**config.mk**
```make
export PLATFORM = asap7
export DESIGN_NAME = alu_core
export DESIGN_NICKNAME = d
export VERILOG_FILES = /design/src/rtl/alu_core.sv
export SDC_FILE = /design/constraint.sdc
export NUM_CORES = 1
export LEC_CHECK = 0
export BUFFER_PORTS_ARGS = -buffer_cell BUFx4_ASAP7_75t_R
export CORE_ASPECT_RATIO = 1.2
export CORE_MARGIN = 1
export CORE_UTILIZATION = 45
export CORNER = WC
export CTS_CLUSTER_SIZE = 12
export DETAILED_ROUTE_END_ITERATION = 8
export PLACE_DENSITY = 0.67
export SETUP_SLACK_MARGIN = 50.0
export SKIP_LAST_GASP = 1
export SLEW_MARGIN = 20
export SYNTH_ARGS = -nofsm -noshare
export SYNTH_HDL_FRONTEND = slang
export SYNTH_SLANG_ARGS = --single-unit
```
**constraint.sdc**
```tcl
# times in ps, capacitances in fF
create_clock -name clk -period 800 [get_ports clk]
set_clock_uncertainty 5 [all_clocks]
set_input_delay 200 -clock clk [delete_from_list [all_inputs] [get_ports clk]]
set_output_delay 200 -clock clk [all_outputs]
set_load 0.5 [all_outputs]
```
**src/rtl/alu_core.sv**
```systemverilog
// alu_core: handshaked ALU, single-cycle logic/arithmetic ops plus an optional
// shift-add multiplier that is built only when ALU_MUL_EN is defined.
module alu_core #(
    parameter int WIDTH = 6,
    parameter int SHW   = $clog2(WIDTH)
) (
    input  logic             clk,
    input  logic             rst,
    input  logic [3:0]       op_in,
    input  logic [WIDTH-1:0] a_in,
    input  logic [WIDTH-1:0] b_in,
    input  logic             in_valid,
    output logic             in_ready,
    output logic [WIDTH-1:0] out,
    output logic [3:0]       out_flags,
    output logic             out_valid,
    input  logic             out_ready
);

    localparam logic [3:0] OP_NOP = 4'd0;
    localparam logic [3:0] OP_ADD = 4'd1;
    localparam logic [3:0] OP_SUB = 4'd2;
    localparam logic [3:0] OP_AND = 4'd3;
    localparam logic [3:0] OP_OR  = 4'd4;
    localparam logic [3:0] OP_XOR = 4'd5;
    localparam logic [3:0] OP_SHL = 4'd6;
    localparam logic [3:0] OP_SHR = 4'd7;
`ifdef ALU_MUL_EN
    localparam logic [3:0] OP_MUL = 4'd8;
    localparam int         CW     = $clog2(WIDTH + 1);
`endif

    localparam logic [SHW:0] SH_MAX = (SHW + 1)'(WIDTH);

    typedef enum logic [1:0] {IDLE, BUSY, HOLD} state_t;

    state_t state;
    logic   accept;

    logic [WIDTH-1:0] res;
    logic [3:0]       flags;
    logic             c;
    logic             v;
    logic             e;
    logic [SHW:0]     sh;

`ifdef ALU_MUL_EN
    logic [2*WIDTH-1:0] mul_a;
    logic [WIDTH-1:0]   mul_b;
    logic [2*WIDTH-1:0] mul_acc;
    logic [CW-1:0]      mul_cnt;
`endif

    // In HOLD a new request can only enter on the same edge the result leaves.
    assign in_ready = (state == IDLE) || ((state == HOLD) && out_ready);
    assign accept   = in_valid && in_ready;

    always_comb begin
        res = '0;
        c   = 1'b0;
        v   = 1'b0;
        e   = 1'b0;
        sh  = ({1'b0, b_in[SHW-1:0]} > SH_MAX) ? SH_MAX : {1'b0, b_in[SHW-1:0]};
        case (op_in)
            OP_ADD: begin
                {c, res} = {1'b0, a_in} + {1'b0, b_in};
                v = (a_in[WIDTH-1] == b_in[WIDTH-1]) && (res[WIDTH-1] != a_in[WIDTH-1]);
            end
            OP_SUB: begin
                {c, res} = {1'b0, a_in} - {1'b0, b_in};
                v = (a_in[WIDTH-1] != b_in[WIDTH-1]) && (res[WIDTH-1] != a_in[WIDTH-1]);
            end
            OP_AND: res = a_in & b_in;
            OP_OR:  res = a_in | b_in;
            OP_XOR: res = a_in ^ b_in;
            // The extra bit beside the operand catches the last bit shifted out.
            OP_SHL: {c, res} = {1'b0, a_in} << sh;
            OP_SHR: {res, c} = {a_in, 1'b0} >> sh;
            OP_NOP: ;
`ifdef ALU_MUL_EN
            OP_MUL: ;
`endif
            default: e = 1'b1;
        endcase
        flags = {e, v, c, (res == '0)};
    end

    always_ff @(posedge clk or negedge rst) begin
        if (!rst) begin
            state     <= IDLE;
            out       <= '0;
            out_flags <= '0;
            out_valid <= 1'b0;
`ifdef ALU_MUL_EN
            mul_a     <= '0;
            mul_b     <= '0;
            mul_acc   <= '0;
            mul_cnt   <= '0;
`endif
        end else if (accept) begin
            case (op_in)
                OP_NOP: begin
                    out_valid <= 1'b0;
                    state     <= IDLE;
                end
`ifdef ALU_MUL_EN
                OP_MUL: begin
                    mul_a     <= {{WIDTH{1'b0}}, a_in};
                    mul_b     <= b_in;
                    mul_acc   <= '0;
                    mul_cnt   <= '0;
                    out_valid <= 1'b0;
                    state     <= BUSY;
                end
`endif
                default: begin
                    out       <= res;
                    out_flags <= flags;
                    out_valid <= 1'b1;
                    state     <= HOLD;
                end
            endcase
        end else if ((state == HOLD) && out_ready) begin
            out_valid <= 1'b0;
            state     <= IDLE;
        end
`ifdef ALU_MUL_EN
        // WIDTH shift-add steps, then one extra cycle to publish the product.
        else if (state == BUSY) begin
            if (mul_cnt == CW'(WIDTH)) begin
                out       <= mul_acc[WIDTH-1:0];
                out_flags <= {2'b00, |mul_acc[2*WIDTH-1:WIDTH], (mul_acc[WIDTH-1:0] == '0)};
                out_valid <= 1'b1;
                state     <= HOLD;
            end else begin
                mul_acc <= mul_acc + (mul_b[0] ? mul_a : '0);
                mul_a   <= mul_a << 1;
                mul_b   <= mul_b >> 1;
                mul_cnt <= mul_cnt + 1'b1;
            end
        end
`endif
    end

endmodule

```
# Yosys cells after proc, flatten, opt, wreduce, memory -nomap -nowiden
# Index checks and enable logic that the tools add are counted.
# op_classes
n_addsub	2
order_cmp	1
eq_ne	12
n_shift	2
muxes	11
bitwise_logic	4
n_reduce_logical	11
# op_table
operator	count
$pmux 6 s7	1
$eq 4x3->1 const B	4
$eq 4x2->1 const B	2
$reduce_or 8->1	1
$add 6x6->7	1
$shl 6x3->7	1
$shr 7x3->7	1
$sub 6x6->7	1
$and 6x6->6	1
$logic_not 6->1	1
$mux 2	3
$or 6x6->6	1
$xor 6x6->6	1
$eq 4x1->1 const B	1
$logic_and 1x1->1	4
$logic_not 4->1	1
$mux 1	4
$pmux 1 s4	1
$gt 3x3->1 const B	1
$mux 3	1
$ne 1x1->1	3
$eq 2x2->1 const B	1
$logic_not 2->1	1
$pmux 1 s2	1
5 further kinds	5
# word_totals
regBits	13
input_bits	20
out_inout_bits	12
wordCells	47

# Depth between registers and ports, before layout
# Gate-level depths: netlist of run 1.
# logic_depth
depth_word	5
mapped_depth	15
mapped_depth_nobuf	14

# Worst setup path after synthesis of run 1
# No wires, ideal clock.
# synth_path
path_kind	in2reg
from	in a_in[0]
to	reg out_flags[0]
t_arrival_ps	720.9
t_required_ps	762.0
path_slack_ps	41.1
path_stages	15
cell_sequence	NAND2x1 > INVx2 > FAx1 > INVx1 > MAJx2 > MAJx2 > INVx1 > FAx1 > INVx1 > OA211x2 > OA221x2 > OA21x2 > AND5x1 > AO32x1 > BUFx3
# synth_via
elab_chain_len	3
# synth_lines
element	line_no	rtl
start, declared	10	input logic [WIDTH-1:0] a_in,
$sub 6x6->7 (tied with other cells)	70	{c, res} = {1'b0, a_in} - {1'b0, b_in};
$pmux 6 s7 *	64	case (op_in)
$logic_not 6->1 *	85	flags = {e, v, c, (res == '0)};
end signal, assigned	118	out_flags <= flags;
end, declared	15	output logic [3:0] out_flags,
# Every way passes the cells marked *; elsewhere a longest branch is shown, timed or not.
# A chain may end at the register's enable or synchronous reset.

# Worst setup path in the final report of run 1
# Ends and elaborated chain as after synthesis.

==> impl_metrics.py, run 1 <==
metrics = {
    "worst_setup_path": {
        "crit_type": "input pin to register",
        "critical_path_required_ps": 846,
        "r2r_cells": 7,
        "critical_path.max_fanout": 4,
        "cp.arrival_ps": 762,
        "startpoint_type": "input pin",
        "endpoint_kind": "register",
    },
    "timing": {
        "worstMarginPinSlew_ps": 157.0,
        "slew_violations": 0,
        "period_minus_slack_ps": 715.4,
        "hold_viol": 0,
        "timing.slew.headroom": 0.5093,
        "max_freq_ghz": 1.398,
        "setup_tns_ps": 0,
        "finalCritPeriodShare": 0.8942,
        "setup_viol": 0,
        "rsz0062_at_grt": "false",
    },
    "power_and_ir_drop": {
        "power_switching_w": 0.00001983,
        "seqPwrFrac": 0.265,
        "cell_internal_pwr_w": 0.00003564,
        "p_leak_nw": 299.8,
        "p_sw_frac": 0.3556,
        "clockPowerShare": 0.142,
        "powerDensity_mw_per_mm2": 1807,
        "combPwrFrac": 0.593,
        "peakVddDrop_mv": 0.3183,
    },
    "clock_tree": {
        "clock_latency_ps": 58,
        "cts_setup_buffers": 0,
        "ctsRootBufferMaster": "BUFx2",
        "cts.sinks": 11,
        "cts_buffer_depth": 2,
        "numCtsBuffers": 3,
        "ctsResizeCount": 0,
        "hold_buffers": 0,
        "clk_pin_slew_worst_paths_ps": 29,
        "cts_tree": "done",
        "cts_max_level": 1,
    },
    "grt": {
        "grt_pass1_vias": 2052,
        "grt_util_all_layers": 0.07822,
        "grt_start_max_net_pins": 29,
        "grt_pass1_wl_um": 948,
        "gr-total-overflow": 0,
    },
    "finish": {
        "drive_above_1_share": 0.3941,
        "fillers": 340,
        "fin_nets": 294,
        "antennaDiodeCount": 0,
        "areaGrowthSynthToFinish_pct": 16.19,
        "final_util": 0.5470,
    },
    "yosys": {
        "synth_most_common_cell": "INVx1",
        "synth_area_leaders": "DFFASRHQNx1 (16%), OR3x1 (8.6%), AO21x1 (6.9%)",
        "syn_avg_cell_area_um2": 0.1112,
        "yosys.area.top_type": "DFFASRHQNx1",
        "yosys.area_share.simple": 0.2678,
        "synth_common_cells": "INVx1 (33), OR3x1 (26), AO21x1 (21), NAND2x1 (16), OA211x2 (15)",
        "synth_compound_area_frac": 0.3145,
        "syn_inst": 239,
        "synth_xor_area_frac": 0.06641,
        "ys_async_sr_fraction": 1.000,
        "seq_area_frac_synth": 0.1570,
        "yosys_register_bits": 11,
        "synthAdderAreaFrac": 0.06531,
        "netlist.area_leader.share": 0.1570,
        "yosys_warnings": 1,
        "synthFlopType": "DFFASRHQNx1",
        "syn_area_um2": 26.57,
        "synth.distinct_cells": 38,
        "synth_comb_area_leader": "compound AO/OA/AOI/OAI gates",
    },
    "placement": {
        "portBuffers": 31,
        "gp_congestion": 0.5108,
        "hpwl_um": 476.7,
    },
    "detailed_routing": {
        "dr.pass1.iters": 4,
        "antenna_left": 0,
        "drc": 0,
        "drt_wl_total_um": 588,
        "wl_per_cell_um": 1.787,
        "num_vias": 2246,
        "dr.first_iter.drc_count": 63,
        "via_per_inst": 6.827,
    },
    "status": {
        "status": "complete, no violations",
    },
    "floorplanning": {
        "die_h_um": 10.42,
        "core_area_um2": 56.42,
        "rows": 30,
        "pin_count": 32,
        "die_width_um": 9.013,
        "dieArea_um2": 93.88,
        "initial_utilization": 0.4708,
    },
    "flow_run": {
        "drv_cap": 0,
    },
    "worst_hold_path": {
        "hold_path_depth": 1,
        "min_path_type": "register to register",
    },
}
[placed cells by master (no fill, tap or decap), types with 6 or more instances in the layout]
cell type and n:
OR4x1 8, OA21x2 14, OA211x2 15, XNOR2x2 9
TIEHIx1 11, NAND2x1 15, BUFx2 9, AND3x1 6
DFFASRHQNx1 11, INVx1 33, MAJx2 7, BUFx4 31
AND2x2 7, AO21x1 21, OR3x1 26
[registers in the layout, summed over array words and instances, names as in the netlist]
register   count
out            6
state          1
out_flags      4
[power by group through the flow]
stage,logic [W],clock network (W),registers (W)
after floorplan,0.0000249,0,0.0000149
after global placement,0.0000330,0,0.0000150
after detailed placement,0.0000331,0,0.0000151
after CTS,0.0000332,0.00000806,0.0000148
after global routing,0.0000346,0.00000855,0.0000149
final,0.0000331,0.00000793,0.0000148
[critical path, cell delays in order]
cell and delay, ps:
BUFx4 37, NAND2x2 21, INVx2 18, FAx1 33, INVx1 34, MAJx2 48
MAJx2 42, INVx1 21, FAx1 84, INVx1 19, OA211x2 50, OA221x2 40
OA21x2 31, AND5x1 38, AO32x1 45
[metrics by stage]
| stage | instance area, µm² | hold WS, ps | instances | power (W) | setup WS [ps] |
|---|---|---|---|---|---|
| 5_1_grt | 30.87 | 82.33 | 329 | 0.00005811 | 66.95 |
| 6_report | 30.87 | 77.53 | 329 | 0.00005577 | 84.61 |
| 3_3_place_gp | 30.57 | 78.50 | 325 | 0.00004806 | 20.00 |
| 2_1_floorplan | 27.08 | 75.30 | 249 | 0.00003985 | 51.70 |
| 4_1_cts | 30.87 | 79.12 | 329 | 0.00005604 | 84.04 |
| 3_5_place_dp | 30.57 | 79.82 | 325 | 0.00004822 | 18.02 |
[per-layer routing]
layer | vias up | routed length [µm] | track usage
M4 | 15 | 56 | 0.01892
M5 | 0 | 15 | 0.02110
M1 | 894 | - | -
M3 | 136 | 312 | 0.1701
M2 | 1201 | 203 | 0.1667
M6 | 0 | 0 | 0
M7 | - | 0 | 0
[cells by family after synthesis]
family                     after synthesis
AOI/OAI and AO/OA                       73
and+or+nand+nor                         77
adders and majority gates               11
xor gates and xnor gates                11
DFF                                     11
buffers and inverters                   55
other                                    1
[layout make-up]
| class | instances | area [µm²] | area share |
|---|---|---|---|
| timing repair buffer | 36 | 3.528 | 0.1143 |
| sequential | 11 | 4.170 | 0.1351 |
| inverter | 35 | 1.618 | 0.05243 |
| multi-input combinational | 172 | 19.03 | 0.6164 |
| clock buffer | 4 | 0.2916 | 0.009447 |
| tie | 11 | 0.4811 | 0.01559 |
| tap | 60 | 1.750 | 0.05668 |
[worst paths after layout]
kind | endpoint | slack (ps) | from
max | out_flags[0] | 85 | a_in[0]
min | out_flags[2] | 78 | out_flags[2]
max reg2reg | out_flags[0] | 365 | state[1]
min reg2reg | out_flags[2] | 78 | out_flags[2]
max in group asynchronous | out[4] | 637 | rst
min in group asynchronous | out[3] | 136 | rst
(Power assumes the default switching activity.)
==> run 2, diff against run 1 <==
--- a/config.mk
+++ b/config.mk
@@ -12,6 +12,7 @@
 export CORNER = WC
 export CTS_CLUSTER_SIZE = 12
 export DETAILED_ROUTE_END_ITERATION = 8
+export MAX_ROUTING_LAYER = M5
 export PLACE_DENSITY = 0.67
 export SETUP_SLACK_MARGIN = 50.0
 export SKIP_LAST_GASP = 1
==> run 2 against run 1 <==
Wire length increased by 1.0%. Fmax decreased by 0.19%. Via count decreased by 0.18%. Global-route usage increased by 2.3 points. Register-to-register slack improved by 3 ps. Sequential cell count unchanged. Die area unchanged. Final cell count unchanged. Combinational power about the same. Hold slack got worse by 0.051 ps. Critical path type unchanged. Critical endpoint unchanged. Largest cell class unchanged. Largest power group unchanged. Highest routed layer unchanged.
==> impl_metrics.py, run 2 (synthesized netlist as in run 1, its figures left out) <==
metrics = {
    "grt": {
        "grt_pass1_vias": 1978,
        "grt_util_all_layers": 0.1014,
        "grt_pass1_wl_um": 941,
        "gr-total-overflow": 0,
        "grt_start_max_net_pins": 29,
    },
    "floorplanning": {
        "rows": 30,
        "core_area_um2": 56.42,
        "pin_count": 32,
        "initial_utilization": 0.4708,
        "die_h_um": 10.42,
        "dieArea_um2": 93.88,
        "die_width_um": 9.013,
    },
    "worst_setup_path": {
        "r2r_cells": 7,
        "endpoint_kind": "register",
        "critical_path.max_fanout": 4,
        "reg2reg_from": "state[1]",
        "critical_path_required_ps": 846,
        "startpoint_type": "input pin",
        "r2r_slack_ps": 368,
        "startpoint": "a_in[0]",
        "worstReg2RegEnd": "out_flags[0]",
        "cp.arrival_ps": 762,
        "crit_type": "input pin to register",
    },
    "timing": {
        "max_freq_ghz": 1.395,
        "finalCritPeriodShare": 0.8959,
        "slew_violations": 0,
        "hold_viol": 0,
        "setup_tns_ps": 0,
        "rsz0062_at_grt": "false",
        "worstMarginPinSlew_ps": 166.1,
        "period_minus_slack_ps": 716.7,
        "timing.slew.headroom": 0.4811,
        "setup_viol": 0,
    },
    "detailed_routing": {
        "m3WireLength_um": 320,
        "wl_m2_um": 219,
        "dr.first_iter.drc_count": 76,
        "drc": 0,
        "dr_wl_m4_um": 42,
        "antenna_left": 0,
        "dr.max_layer_used": "M5",
        "num_vias": 2242,
        "dr.pass1.iters": 3,
        "via_per_inst": 6.815,
        "drt_wl_total_um": 594,
        "wl_per_cell_um": 1.805,
    },
    "clock_tree": {
        "cts_max_level": 1,
        "hold_buffers": 0,
        "ctsResizeCount": 0,
        "cts.sinks": 11,
        "numCtsBuffers": 3,
        "cts_setup_buffers": 0,
        "cts_tree": "done",
        "clock_latency_ps": 57,
        "ctsRootBufferMaster": "BUFx2",
        "clk_pin_slew_worst_paths_ps": 29,
        "cts_buffer_depth": 2,
    },
    "placement": {
        "dp.cells": 325,
        "hpwl_um": 479.5,
        "portBuffers": 31,
        "dpl_cell_area_um2": 30.57,
        "gp_congestion": 0.5322,
    },
    "finish": {
        "largest_reg_flops": 6,
        "final_common_cell": "INVx1",
        "fin_nets": 294,
        "reg.largest.list": "out: 6 flops, out_flags: 4 flops, state: 1 flops",
        "drive_above_1_share": 0.3941,
        "final_cell_mix": "INVx1 (33), BUFx4 (31), OR3x1 (26), AO21x1 (21)",
        "design_area_um2": 30.87,
        "largest-register": "out",
        "antennaDiodeCount": 0,
        "areaGrowthSynthToFinish_pct": 16.19,
        "instances_no_fill": 329,
    },
    "power_and_ir_drop": {
        "p_leak_nw": 299.8,
        "powerDensity_mw_per_mm2": 1806,
        "peakVddDrop_mv": 0.3367,
    },
    "worst_hold_path": {
        "min_from": "out_flags[2]",
        "min_path_type": "register to register",
        "hold_path_end": "out_flags[2]",
        "hold_path_depth": 1,
    },
    "status": {
        "status": "complete, no violations",
    },
    "flow_run": {
        "drv_cap": 0,
    },
}
==> run 2: metal layers <==
metal  global-route usage  up-vias
M1                      -      894
M3                 0.1705      119
M5                0.01750        0
M6                      -        0
M4                0.01396       15
M2                 0.1716     1214
M7                      -        -
==> run 2: worst max-delay path by stage <==
stage,end,cells past startpoint
floorplan,out_flags[0],13
global route,out_flags[0],15
detailed placement,out_flags[0],15
CTS,out_flags[0],15
finish,out_flags[0],15
global placement,out_flags[0],15
==> run 2: worst max-delay path, stage by stage <==
cell	delay, ps
BUFx4	37
NAND2x2	21
INVx2	17
FAx1	33
INVx1	34
MAJx2	48
MAJx2	41
INVx1	22
FAx1	86
INVx1	19
OA211x2	50
OA221x2	40
OA21x2	31
AND5x1	37
AO32x1	45
==> run 2: through the flow <==
stage               worst slack (ps)  hold WS [ps]   power (W)  utilization
floorplan                      51.70         75.30  0.00003985            -
global route                   70.92         82.04  0.00005814       0.5470
detailed placement             16.40         79.88  0.00004825       0.5419
finish                         83.25         77.48  0.00005573       0.5470
global placement               19.57         78.51  0.00004805       0.5419
CTS                            81.77         79.17  0.00005597       0.5470
==> run 2: cell type report <==
class	instances	area, µm²
inverters	35	1.618
repair buffers	36	3.528
fillers	355	25.56
multi-input cells	172	19.03
flip-flops and latches	11	4.170
clock buffers	4	0.2916
tie cells	11	0.4811
well taps	60	1.750
==> run 2: report_power, final <==
part             total, W  switching [W]  internal, W
Combinational   0.0000331      0.0000150    0.0000179
Sequential      0.0000148    0.000000917    0.0000138
Clock          0.00000785     0.00000392   0.00000393
